### src/rtl/norm_pkg.sv
// Shared types for the iterative normalizer: FSM state encoding and the F mode
// encoding, which matches the barrel shifter so the two blocks can be chained.
package norm_pkg;

  typedef enum logic [1:0] {
    IDLE  = 2'd0,
    LOAD  = 2'd1,
    SHIFT = 2'd2,
    DONE  = 2'd3
  } norm_state_t;

  localparam logic [1:0] NORM_LEFT   = 2'd0;
  localparam logic [1:0] NORM_RIGHT  = 2'd1;
  localparam logic [1:0] NORM_PASS   = 2'd2;
  localparam logic [1:0] NORM_SIGNED = 2'd3;

endpackage

### src/rtl/norm_stop_detect.sv
// Stop flag for the normalizer's working register, selected by mode.
// NORM_SIGNED_EN enables signed left-normalize for mode 3; otherwise mode 3 acts as mode 0.
module norm_stop_detect
  import norm_pkg::*;
#(
  parameter int W = 8
) (
  input  logic [W-1:0] work,
  input  logic [1:0]   mode,
  output logic         stop
);

  always_comb begin
    stop = work[W-1];
    case (mode)
      NORM_RIGHT:  stop = work[0];
      NORM_PASS:   stop = 1'b1;
`ifdef NORM_SIGNED_EN
      // Stop once the top two bits differ: no redundant sign bits remain.
      NORM_SIGNED: stop = work[W-1] ^ work[W-2];
`endif
      default:     stop = work[W-1];
    endcase
  end

endmodule

### src/rtl/seq_normalizer.sv
// Iterative normalizer, one bit per clock: returns normalized Y and the shift count Sh.
// Mode 3 signed normalize is built only with NORM_SIGNED_EN (see norm_stop_detect).
module seq_normalizer
  import norm_pkg::*;
#(
  parameter  int N = 3,
  localparam int W = 2 ** N
) (
  input  logic         clk,
  input  logic         reset,
  input  logic         start,
  input  logic [W-1:0] A,
  input  logic [1:0]   F,
  output logic [W-1:0] Y,
  output logic [N-1:0] Sh,
  output logic         zero,
  output logic         busy,
  output logic         done
);

  norm_state_t  state, state_next;
  logic [W-1:0] work, work_next;
  logic [N-1:0] count, count_next;
  logic [1:0]   mode, mode_next;
  logic [W-1:0] y_next;
  logic [N-1:0] sh_next;
  logic         zero_next;
  logic         stop;

  norm_stop_detect #(.W(W)) u_stop (
    .work (work),
    .mode (mode),
    .stop (stop)
  );

  always_ff @(posedge clk) begin
    if (reset) begin
      state <= IDLE;
      work  <= '0;
      count <= '0;
      mode  <= NORM_LEFT;
      Y     <= '0;
      Sh    <= '0;
      zero  <= 1'b0;
    end else begin
      state <= state_next;
      work  <= work_next;
      count <= count_next;
      mode  <= mode_next;
      Y     <= y_next;
      Sh    <= sh_next;
      zero  <= zero_next;
    end
  end

  always_comb begin
    state_next = state;
    work_next  = work;
    count_next = count;
    mode_next  = mode;
    y_next     = Y;
    sh_next    = Sh;
    zero_next  = zero;
    case (state)
      IDLE: begin
        if (start) begin
          work_next  = A;
          mode_next  = F;
          count_next = '0;
          state_next = LOAD;
        end
      end
      LOAD: begin
        if (work == '0) begin
          y_next     = '0;
          sh_next    = '0;
          zero_next  = 1'b1;
          state_next = DONE;
        end else begin
          state_next = SHIFT;
        end
      end
      SHIFT: begin
        if (stop) begin
          y_next     = work;
          sh_next    = count;
          zero_next  = 1'b0;
          state_next = DONE;
        end else begin
          // Non-zero operand always stops within W-1 shifts, so count cannot wrap.
          work_next  = (mode == NORM_RIGHT) ? (work >> 1) : (work << 1);
          count_next = count + N'(1);
        end
      end
      DONE:    state_next = IDLE;
      default: state_next = IDLE;
    endcase
  end

  assign busy = (state == LOAD) || (state == SHIFT);
  assign done = (state == DONE);

endmodule

### config.mk
export PLATFORM = asap7
export DESIGN_NAME = seq_normalizer
export DESIGN_NICKNAME = d
export VERILOG_FILES = /design/src/rtl/norm_pkg.sv /design/src/rtl/norm_stop_detect.sv /design/src/rtl/seq_normalizer.sv
export SDC_FILE = /design/constraint.sdc
export NUM_CORES = 1
export LEC_CHECK = 0
export BUFFER_PORTS_ARGS = -buffer_cell BUFx4_ASAP7_75t_R
export CORE_MARGIN = 1.5
export CORE_UTILIZATION = 30
export CORNER = TC
export DETAILED_ROUTE_END_ITERATION = 16
export HOLD_SLACK_MARGIN = 15.0
export PLACE_DENSITY = 0.54
export SLEW_MARGIN = 20
export SYNTH_ARGS = -nofsm -noshare
export SYNTH_HDL_FRONTEND = slang
export SYNTH_HIERARCHICAL = 1
export SYNTH_MINIMUM_KEEP_SIZE = 0
export SYNTH_SLANG_ARGS = --single-unit
### constraint.sdc
# times in ps, capacitances in fF
create_clock -name clk -period 270 [get_ports clk]
set_input_delay 13.5 -clock clk [delete_from_list [all_inputs] [get_ports clk]]
set_output_delay 13.5 -clock clk [all_outputs]
set_load 1 [all_outputs]
==> summary.md, run 1 <==
| Metric | Value |
|---|---|
| Core area | `around 63 um^2` |
| Clock slew at reported path FFs | `between 50 and 60 ps` |
| Main synth FF type | `DFFHQNx1` |
| CP endpoint kind | `register` |
| Longest Clk Path Bufs | `2` |
| Reg2Reg Depth | `8` |
| Clk sinks | `27` |
| CTS tree | `built` |
| R2r startpoint | `work[0]$_SDFFE_PP0P_` |
| Post-Synthesis Cells | `155` |
| DRC Markers | `0` |
| Synth cell types | `24` |
| Global-route wire length before repair | `between 600 and 700 um` |
| Skew final | `about 5.4 ps` |
| Detailed Route WL | `413 um` |
| Initial core utilization | `31.0%` |
| Fillcell total | `approximately 320` |
| Synth-to-layout area growth | `35.3%` |
| WHS | `between 15 and 20 ps` |
| Total power | `0.365 mW` |
| Die outline width | `between 10 and 15 um` |
| Critical path class | `reg2reg` |
| DR WL M4 | `27 um` |
| Layout Utilization | `between 40% and 50%` |
| Die ar. | `between 100 and 150 um^2` |
| Ys Warns | `33` |
| CTS HTree Levels | `1` |
| Worst Max-Slew Pin Slew | `just under 90 ps` |
| Largest net degree at the start of global routing | `17` |
| Root Driver | `BUFx2` |
| Gr ovfl total | `0` |
| Layout net count | `221` |
| Outcome | `finished clean` |
| Non-filler cells, final | `265` |
| Final setup fails | `0` |
| R2R Setup Slk | `around 6.3 ps` |
| M3 Wirelength | `roughly 210 um` |
| Max Clock Freq | `between 3 and 4 GHz` |
| Synthesized area per cell | `about 0.13 um^2` |
| PD cells | `13800 nW/um^2` |
| RSZ-0062 raised after global routing | `true` |
| Final Cycle Share | `a little over nine tenths` |
| Drt first pass iters | `3` |
| Vias in the first global route | `around 1500` |
| Crit Reg-Reg Endpoint | `count[1]$_SDFFE_PP0P_` |
| Std-Cell Rows | `29` |
| Post-layout min period | `between 200 and 300 ps` |
| Min-delay worst type | `in2reg` |
| N_diodes | `0` |
| Die Height | `~11 um` |
| Post-route antenna net violation count | `0` |
| Global Route Usage Sum | `approximately 4.0%` |
| Worst hold stages | `4` |
| Iteration-0 DRC Markers | `50` |
| CP arrival | `approximately 310 ps` |
| DRT M2 WL | `about 170 um` |
| Crit path launch | `work[0]$_SDFFE_PP0P_` |
| Crit path max fanout | `5` |
| GP Congestion | `a little under 0.5` |
| WP data required | `around 320 ps` |
| Mapped Area | `slightly below 20 um^2` |
| Seq cells post-synth | `27` |
| Top Ports | `27` |
| Vias post-DR | `~1600` |
| Num CTS Buffers | `3` |
| Endpoints failing hold | `0` |
| Slew margin rel. | `between 70% and 80%` |
| Final max-slew violation count | `0` |
| Post-synth ARST share | `0%` |
| Post-synthesis sequential area ratio | `just over 40%` |
| Buffers on Ports | `26` |
| Max-cap violation count | `0` |
| Crit path to | `count[1]$_SDFFE_PP0P_` |
| Fraction of layout cells with a size suffix above 1 | `between 40% and 50%` |
| Peak VDD IR | `just under 5 mV` |
| Clock Latency Late Sink | `about 53 ps` |
| Placed cells | `240` |
| Static Leakage | `24.9 nW` |
| Post-DP HPWL | `around 310 um` |
| Syn Nets | `between 150 and 200` |
| Avg WL per Cell | `1.56 um` |
| Vias per inst | `between 5 and 6` |
| Startpoint types | `register` |
layout by cell type, fill, tap and decap left out:
cell	synthesis	routed
BUFx2	5	19
INVx2	1	1
BUFx3	2	10
AND3x1	1	1
OA21x2	20	21
NAND2x2	0	2
AND2x2	5	4
AOI221x1	1	1
OAI21x1	1	2
XOR2x2	1	1
NOR2x2	0	1
NAND2x1	5	4
NOR2x1	3	2
AO21x1	18	18
AND2x4	1	2
OR3x1	2	2
AO221x1	1	1
OAI22x1	11	11
AND4x1	6	6
AND3x2	1	1
DFFHQNx1	27	26
AND5x1	1	1
OR3x2	1	2
INVx1	30	30
DFFHQNx2	0	1
OA211x2	10	10
BUFx24	0	1
BUFx4	0	26
cell type report:
| type | instances | area [um^2] | share of cell area [%] |
|---|---|---|---|
| clock buffers | 4 | 0.656 | 2.48 |
| inverters | 31 | 1.37 | 5.18 |
| multi-input cells | 93 | 10.1 | 38.3 |
| flip-flops and latches | 27 | 7.89 | 29.8 |
| well taps | 58 | 1.69 | 6.40 |
| repair buffers | 52 | 4.69 | 17.8 |
cell usage after synthesis, types with 2 or more instances:
master	count	area, um^2
INVx1	30	1.31
DFFHQNx1	27	7.87
OA21x2	20	2.04
AO21x1	18	1.57
OAI22x1	11	1.60
OA211x2	10	1.17
AND4x1	6	0.612
AND2x2	5	0.437
BUFx2	5	0.365
NAND2x1	5	0.437
NOR2x1	3	0.262
BUFx3	2	0.175
OR3x1	2	0.175
worst max-delay path: stages, from the launching register on:
cell and delay [ps]:
DFFHQNx1 64, INVx1 16, AND2x4 22, AO21x1 21
OA21x2 31, NOR2x2 18, OA21x2 33, AND4x1 32
OA21x2 21
per-stage QoR:
stage | worst slack [ps] | area (um^2) | TNS (ps)
global route | -0.896 | 26.4 | -0.896
detailed placement | 1.39 | 23.9 | 0
floorplan | -6.41 | 19.7 | -6.41
CTS | 1.44 | 25.9 | 0
global placement | 2.04 | 23.9 | 0
finish | 6.25 | 26.4 | 0
power by group:
part,switching (mW),internal [mW]
clock network,0.0382,0.0482
logic,0.0585,0.0677
registers,0.0148,0.138
total,0.111,0.253
cells by family after synthesis:
kind of cell	Yosys count	share of synthesized area, %
flops	27	40.3
compound gates	62	35.1
xor+xnor	1	0.821
simple gates	26	12.7
buf+inv	39	11.1
timing repair:
item | CTS | global route
hold buffers | 16 | 0
hold endpoints to repair | 22 | 0
resized for setup | 1 | 4
setup endpoints to repair | 11 | 14
cloned | 1 | 3
pin swaps | 1 | 4
setup buffers | 0 | 1
worst min path at each step:
stage                      from                    to  slack (ps)
after global placement    reset  work[7]$_SDFFE_PP0P_          37
after global routing       A[3]  work[3]$_SDFFE_PP0P_          17
after detailed placement  reset  work[7]$_SDFFE_PP0P_          37
after floorplan           reset  work[7]$_SDFFE_PP0P_          12
after CTS                  A[0]  work[0]$_SDFFE_PP0P_          17
final                      A[3]  work[3]$_SDFFE_PP0P_          18
metal layers:
layer	GRT usage [%]	share of wire (%)	up-vias
M1	-	-	643
M2	9.36	42	830
M4	1.53	6.5	15
M5	0.641	1.7	0
M3	8.02	50	64
M6	0	0	0
M7	0	0	-
sequential cells by signal, summed over array words and instances (netlist names):
name,flops
Sh,3
work,8
Y,8
state,2
count,3
mode,2
zero,1
Power figures use the tool's default switching activity.
==> run 2: changes to the inputs <==
--- a/config.mk
+++ b/config.mk
@@ -6,6 +6,7 @@
 export NUM_CORES = 1
 export LEC_CHECK = 0
 export BUFFER_PORTS_ARGS = -buffer_cell BUFx4_ASAP7_75t_R
+export CAP_MARGIN = 20
 export CORE_MARGIN = 1.5
 export CORE_UTILIZATION = 30
 export CORNER = TC
==> constraint.sdc (replaced) <==
# times in ps, capacitances in fF
create_clock -name clk -period 210 [get_ports clk]
set_input_delay 10.5 -clock clk [delete_from_list [all_inputs] [get_ports clk]]
set_output_delay 10.5 -clock clk [all_outputs]
set_load 1 [all_outputs]
==> summary.md, run 2 (same netlist as run 1, synthesis figures left out) <==
| Metric | Value |
|---|---|
| Outcome | `finished, violations left` |
| Failing checks | `negative setup slack` |
| Crit path max fanout | `3` |
| N_diodes | `0` |
| Largest net degree at the start of global routing | `17` |
| Initial core utilization | `a little under a third` |
| Total power | `approximately 0.5 mW` |
| Root Driver | `BUFx2` |
| Worst Max-Slew Pin Slew | `100 ps` |
| Skew final | `roughly 5.4 ps` |
| CP arrival | `roughly 300 ps` |
| Post-route antenna net violation count | `0` |
| Endpoints failing hold | `0` |
| Detailed Route WL | `between 400 and 500 um` |
| Non-filler cells, final | `~290` |
| Placed cells | `around 260` |
| Vias per inst | `between 5 and 6` |
| Max-cap violation count | `0` |
| Commonest non-fill, non-tap cell in the layout | `INVx1` |
| DRC Markers | `0` |
| Vias post-DR | `between 1500 and 2000` |
| Static Leakage | `approximately 30 nW` |
| Global Route Usage Sum | `under 10%` |
| PD cells | `roughly 18000 nW/um^2` |
| Crit Reg-Reg Endpoint | `Sh[1]$_SDFFE_PP0P_` |
| Global-route wire length before repair | `roughly 710 um` |
| Peak VDD IR | `around 4.3 mV` |
| Fillcell total | `~340` |
| Critical path class | `reg2reg` |
| Hold_sp | `A[1]` |
| CTS tree | `built` |
| CP endpoint kind | `register` |
| Synth-to-layout area growth | `50.3%` |
| Layout Utilization | `46.6%` |
| DR WL M4 | `slightly below 30 um` |
| Hold path endpoint | `work[1]$_SDFFE_PP0P_` |
| Vias in the first global route | `around 1600` |
| Gr ovfl total | `0` |
| Post-layout min period | `approximately 260 ps` |
| Most frequent cells in the layout | `INVx1 (27), DFFHQNx1 (26), BUFx2 (26), BUFx3 (26), BUFx4 (24)` |
| DRT M2 WL | `roughly 180 um` |
| R2r startpoint | `work[0]$_SDFFE_PP0P_` |
| Min-delay worst type | `in2reg` |
| Clock slew at reported path FFs | `~49 ps` |
| Slew margin rel. | `between 60% and 70%` |
| Die ar. | `about 120 um^2` |
| R2R Setup Slk | `-54 ps` |
| Final max-slew violation count | `0` |
| Die Height | `approximately 11 um` |
| Startpoint types | `register` |
| M3 Wirelength | `around 200 um` |
| Fraction of layout cells with a size suffix above 1 | `between 50% and 60%` |
| Clock Latency Late Sink | `52 ps` |
| Final Cycle Share | `126%` |
| Buffers on Ports | `26` |
| Largest regs | `Y (8), work (8)` |
| Clk sinks | `27` |
| Avg WL per Cell | `1.44 um` |
| Drt first pass iters | `2` |
| Post-DP HPWL | `~320 um` |
| WP data required | `approximately 250 ps` |
| Die outline width | `between 10 and 15 um` |
| Worst hold stages | `4` |
| Final setup fails | `26` |
| RSZ-0062 raised after global routing | `true` |
| Layout net count | `250` |
| CTS HTree Levels | `1` |
| Setup slack after layout | `-54.2 ps` |
| Max Clock Freq | `around 3.8 GHz` |
| Fin Setup TNS | `-1104 ps` |
| Iteration-0 DRC Markers | `52` |
| Core area | `63.0 um^2` |
| Reg2Reg Depth | `8` |
| Pre-CTS setup slack | `-58.3 ps` |
| Std-Cell Rows | `29` |
| Num CTS Buffers | `3` |
| Longest Clk Path Bufs | `2` |
| Top Ports | `27` |
| GP Congestion | `about 0.51` |
[run 2: worst max-delay path by stage]
| stage | end | depth (start not counted) | slack [ps] | startpoint |
|---|---|---|---|---|
| 2_1_floorplan | count[1]$_SDFFE_PP0P_ | 10 | -66 | mode[0]$_SDFFE_PP0P_ |
| 3_3_place_gp | count[2]$_SDFFE_PP0P_ | 8 | -54 | work[0]$_SDFFE_PP0P_ |
| 3_5_place_dp | count[2]$_SDFFE_PP0P_ | 8 | -58 | work[0]$_SDFFE_PP0P_ |
| 4_1_cts | Sh[2]$_SDFFE_PP0P_ | 8 | -54 | work[0]$_SDFFE_PP0P_ |
| 5_1_grt | Sh[2]$_SDFFE_PP0P_ | 9 | -61 | work[0]$_SDFFE_PP0P_ |
| 6_report | Sh[1]$_SDFFE_PP0P_ | 8 | -54 | work[0]$_SDFFE_PP0P_ |
[run 2: power breakdown]
part	internal, mW	switching [mW]	total [mW]	leakage (nW)
Clock	0.0620	0.0485	0.110	0.921
Combinational	0.124	0.0916	0.216	23.1
Sequential	0.177	0.0109	0.188	6.05
Total	0.363	0.151	0.514	30.1
[run 2: final cells by class]
| type | instances | area (um^2) | area share [%] |
|---|---|---|---|
| multi-input cells | 90 | 9.77 | 33.3 |
| repair buffers | 84 | 7.95 | 27.1 |
| flip-flops and latches | 27 | 7.89 | 26.9 |
| well taps | 58 | 1.69 | 5.76 |
| inverters | 31 | 1.41 | 4.82 |
| clock buffers | 4 | 0.656 | 2.23 |
[run 2: routing by layer]
metal | up-vias | part of all wire [%] | GRT usage (%)
M2 | 870 | 42 | 9.69
M4 | 14 | 6.9 | 1.24
M1 | 696 | - | -
M5 | 0 | 3.1 | 1.32
M6 | 0 | 0 | 0
M7 | - | 0 | 0
M3 | 75 | 48 | 8.87
[run 2: timing repair]
item,4_1_cts,5_1_grt
gates cloned,2,0
hold endpoints to repair,21,1
pin swaps,22,6
hold buffers,22,1
setup buffers,10,0
gates resized for setup,12,1
endpoints found under the setup margin,26,26
[run 2: metrics by stage]
step,instance area (um^2),hold slack [ps]
5_1_grt,29.4,15.4
6_report,29.4,16.3
4_1_cts,29.2,15.1
2_1_floorplan,19.8,8.61
3_5_place_dp,25.4,34.1
3_3_place_gp,25.4,34.0
[run 2: worst max-delay path, stage by stage, from the launching register on]
cell and delay, ps:
DFFHQNx1 67, INVx2 13, AND2x4 20, AO21x1 21, OA21x2 30, AND3x2 21, OR3x2 37, BUFx3 24
OAI22x1 14
==> run 3: changes to the inputs <==
--- a/config.mk
+++ b/config.mk
@@ -8,11 +8,11 @@
 export BUFFER_PORTS_ARGS = -buffer_cell BUFx4_ASAP7_75t_R
 export CAP_MARGIN = 20
 export CORE_MARGIN = 1.5
-export CORE_UTILIZATION = 30
+export CORE_UTILIZATION = 35
 export CORNER = TC
 export DETAILED_ROUTE_END_ITERATION = 16
 export HOLD_SLACK_MARGIN = 15.0
-export PLACE_DENSITY = 0.54
+export PLACE_DENSITY = 0.6
 export SLEW_MARGIN = 20
 export SYNTH_ARGS = -nofsm -noshare
 export SYNTH_HDL_FRONTEND = slang
==> summary.md, run 3 (same netlist as run 1, synthesis figures left out) <==
| Metric | Value |
|---|---|
| CP arrival | `between 300 and 400 ps` |
| Highest-delay cell along the critical path | `DFFHQNx1` |
| Commonest non-fill, non-tap cell in the layout | `INVx1` |
| CP peak stage delay | `approximately 67 ps` |
| Sw frac | `31.0%` |
| Most frequent cells in the layout | `INVx1 (28), DFFHQNx1 (26), BUFx4 (24)` |
| Final max-slew violation count | `0` |
| Die ar. | `around 110 um^2` |
| Routing usage on M4 | `under 10%` |
| Final setup fails | `26` |
| Top Ports | `27` |
| N_diodes | `0` |
| Post-route antenna net violation count | `0` |
| Peak VDD IR | `between 3 and 4 mV` |
| Reg2Reg Depth | `7` |
| Layer with the highest usage | `M3` |
| Synth-to-layout area growth | `45.3%` |
| Drt first pass iters | `2` |
| Final Cycle Share | `126%` |
| Max Clock Freq | `around 3.8 GHz` |
| Crit Reg-Reg Endpoint | `Sh[2]$_SDFFE_PP0P_` |
| GR Util M2 | `a little under a tenth` |
| Buffers on Ports | `26` |
| Failing checks | `negative setup slack` |
| Post-DP Area | `25.0 um^2` |
| Die Height | `between 10 and 15 um` |
| Gr ovfl total | `0` |
| Vias in the first global route | `roughly 1600` |
| R2R Setup Slk | `-56 ps` |
| WHS | `about 16 ps` |
| Core area | `roughly 54 um^2` |
| GP Congestion | `between 0.5 and 0.6` |
| Critical path class | `reg2reg` |
| Largest regs | `Y (8), work (8)` |
| CTS HTree Levels | `1` |
| Skew final | `about 5.4 ps` |
| Root Driver | `BUFx2` |
| Design area | `28.4 um^2` |
| Iteration-0 DRC Markers | `48` |
| Slew margin rel. | `approximately 76%` |
| Global Route Usage Sum | `a little under 5%` |
| Post-DP HPWL | `320 um` |
| GR Layer Usage M3 | `roughly 11%` |
| CTS tree | `built` |
| Setup slack after layout | `-55.5 ps` |
| R2r startpoint | `work[0]$_SDFFE_PP0P_` |
| Layout net count | `240` |
| WP data required | `246 ps` |
| Endpoints failing hold | `0` |
| Crit path to | `Sh[2]$_SDFFE_PP0P_` |
| Outcome | `finished, violations left` |
| Avg WL per Cell | `roughly 1.5 um` |
| Fraction of layout cells with a size suffix above 1 | `around 56%` |
| Combinational share of power | `43.4%` |
| Psw | `~0.15 mW` |
| Startpoint types | `register` |
| Clk sinks | `27` |
| Std-Cell Rows | `27` |
| Min-delay worst type | `in2reg` |
| Clock power share | `17.0%` |
| Largest net degree at the start of global routing | `16` |
| Worst path cell trace | `INVx2 > AND2x4 > AO21x1 > OA21x2 > AND3x4 > OR3x2 > OAI22x1` |
| Total power | `between 0.4 and 0.5 mW` |
| DRC Markers | `0` |
| CP endpoint kind | `register` |
| Clock Latency Late Sink | `52 ps` |
| Clock slew at reported path FFs | `around 47 ps` |
| Detailed Route WL | `425 um` |
| Internal Power | `roughly 0.33 mW` |
| Crit path launch | `work[0]$_SDFFE_PP0P_` |
| RSZ-0062 raised after global routing | `true` |
| Vias post-DR | `1614` |
| Global-route wire length before repair | `~700 um` |
| Crit path max fanout | `6` |
| Hold_sp | `A[2]` |
| Post-layout min period | `266 ps` |
| Static Leakage | `between 20 and 30 nW` |
| Fin Setup TNS | `-1119 ps` |
| Die outline width | `approximately 10 um` |
| PD cells | `around 17000 nW/um^2` |
| Initial core utilization | `36.0%` |
| Max-cap violation count | `0` |
| Longest Clk Path Bufs | `2` |
| Worst Max-Slew Pin Slew | `78.1 ps` |
| Num CTS Buffers | `3` |
| Vias per inst | `about 5.8` |
| Seq pwr share | `slightly below 40%` |
-- run 3: cell types whose count changed in the layout (fill, tap and decap cells not counted), sizes merged --
cell	delta
OR3	+1
BUF	-11
-- run 3: how the worst min path moves through the flow --
| stage | endpoint | slack [ps] | cells past startpoint |
|---|---|---|---|
| finish | work[2]$_SDFFE_PP0P_ | 16 | 4 |
| global route | work[3]$_SDFFE_PP0P_ | 15 | 4 |
| CTS | work[3]$_SDFFE_PP0P_ | 16 | 4 |
| detailed placement | work[7]$_SDFFE_PP0P_ | 34 | 2 |
| global placement | work[7]$_SDFFE_PP0P_ | 34 | 2 |
| floorplan | work[7]$_SDFFE_PP0P_ | 9 | 1 |
-- run 3: area by class of cell --
class,instances,area (um^2)
multi-input combinational,91,10.1
fill,289,25.9
sequential,27,7.89
tap,54,1.57
timing repair buffer,73,7.00
clock buffer,4,0.423
inverter,31,1.40
-- run 3: layer usage --
| metal | share of wire, % | routed length (um) | vias to the layer above |
|---|---|---|---|
| M3 | 53 | 226 | 69 |
| M4 | 7.1 | 30 | 18 |
| M2 | 36 | 153 | 849 |
| M5 | 3.5 | 15 | 0 |
| M7 | 0 | 0 | - |
| M6 | 0 | 0 | 0 |
| M1 | - | - | 678 |
-- run 3: stage by stage --
stage | worst slack, ps | util, % | instances
CTS | -54.7 | 50.9 | 275
global route | -60.4 | 52.3 | 280
detailed placement | -57.0 | 46.1 | 248
finish | -55.5 | 52.3 | 280
global placement | -52.4 | 46.1 | 248
floorplan | -66.4 | - | 155
-- run 3: worst max-delay path, delay by kind of cell (launching register included) --
family	cells	cell delay, ps
DFF	1	67
buffers and inverters	1	13
and+or+nand+nor	3	99
AOI/OAI and AO/OA	3	69
-- run 3: power by group through the flow --
stage                     Sequential (mW)  Clock [mW]  Combinational, mW
after floorplan                     0.199           0              0.127
after global placement              0.195           0              0.174
after detailed placement            0.195           0              0.175
after CTS                           0.188      0.0812              0.195
after global routing                0.189      0.0855              0.214
final                               0.188      0.0805              0.206
-- run 3: timing repair --
item / CTS / global route
setup buffers: 5 / 4
gates resized for setup: 15 / 6
hold buffers: 16 / 2
endpoints found under the hold margin: 22 / 2
cloned: 3 / 0
pin swaps: 22 / 8
endpoints found under the setup margin: 26 / 26
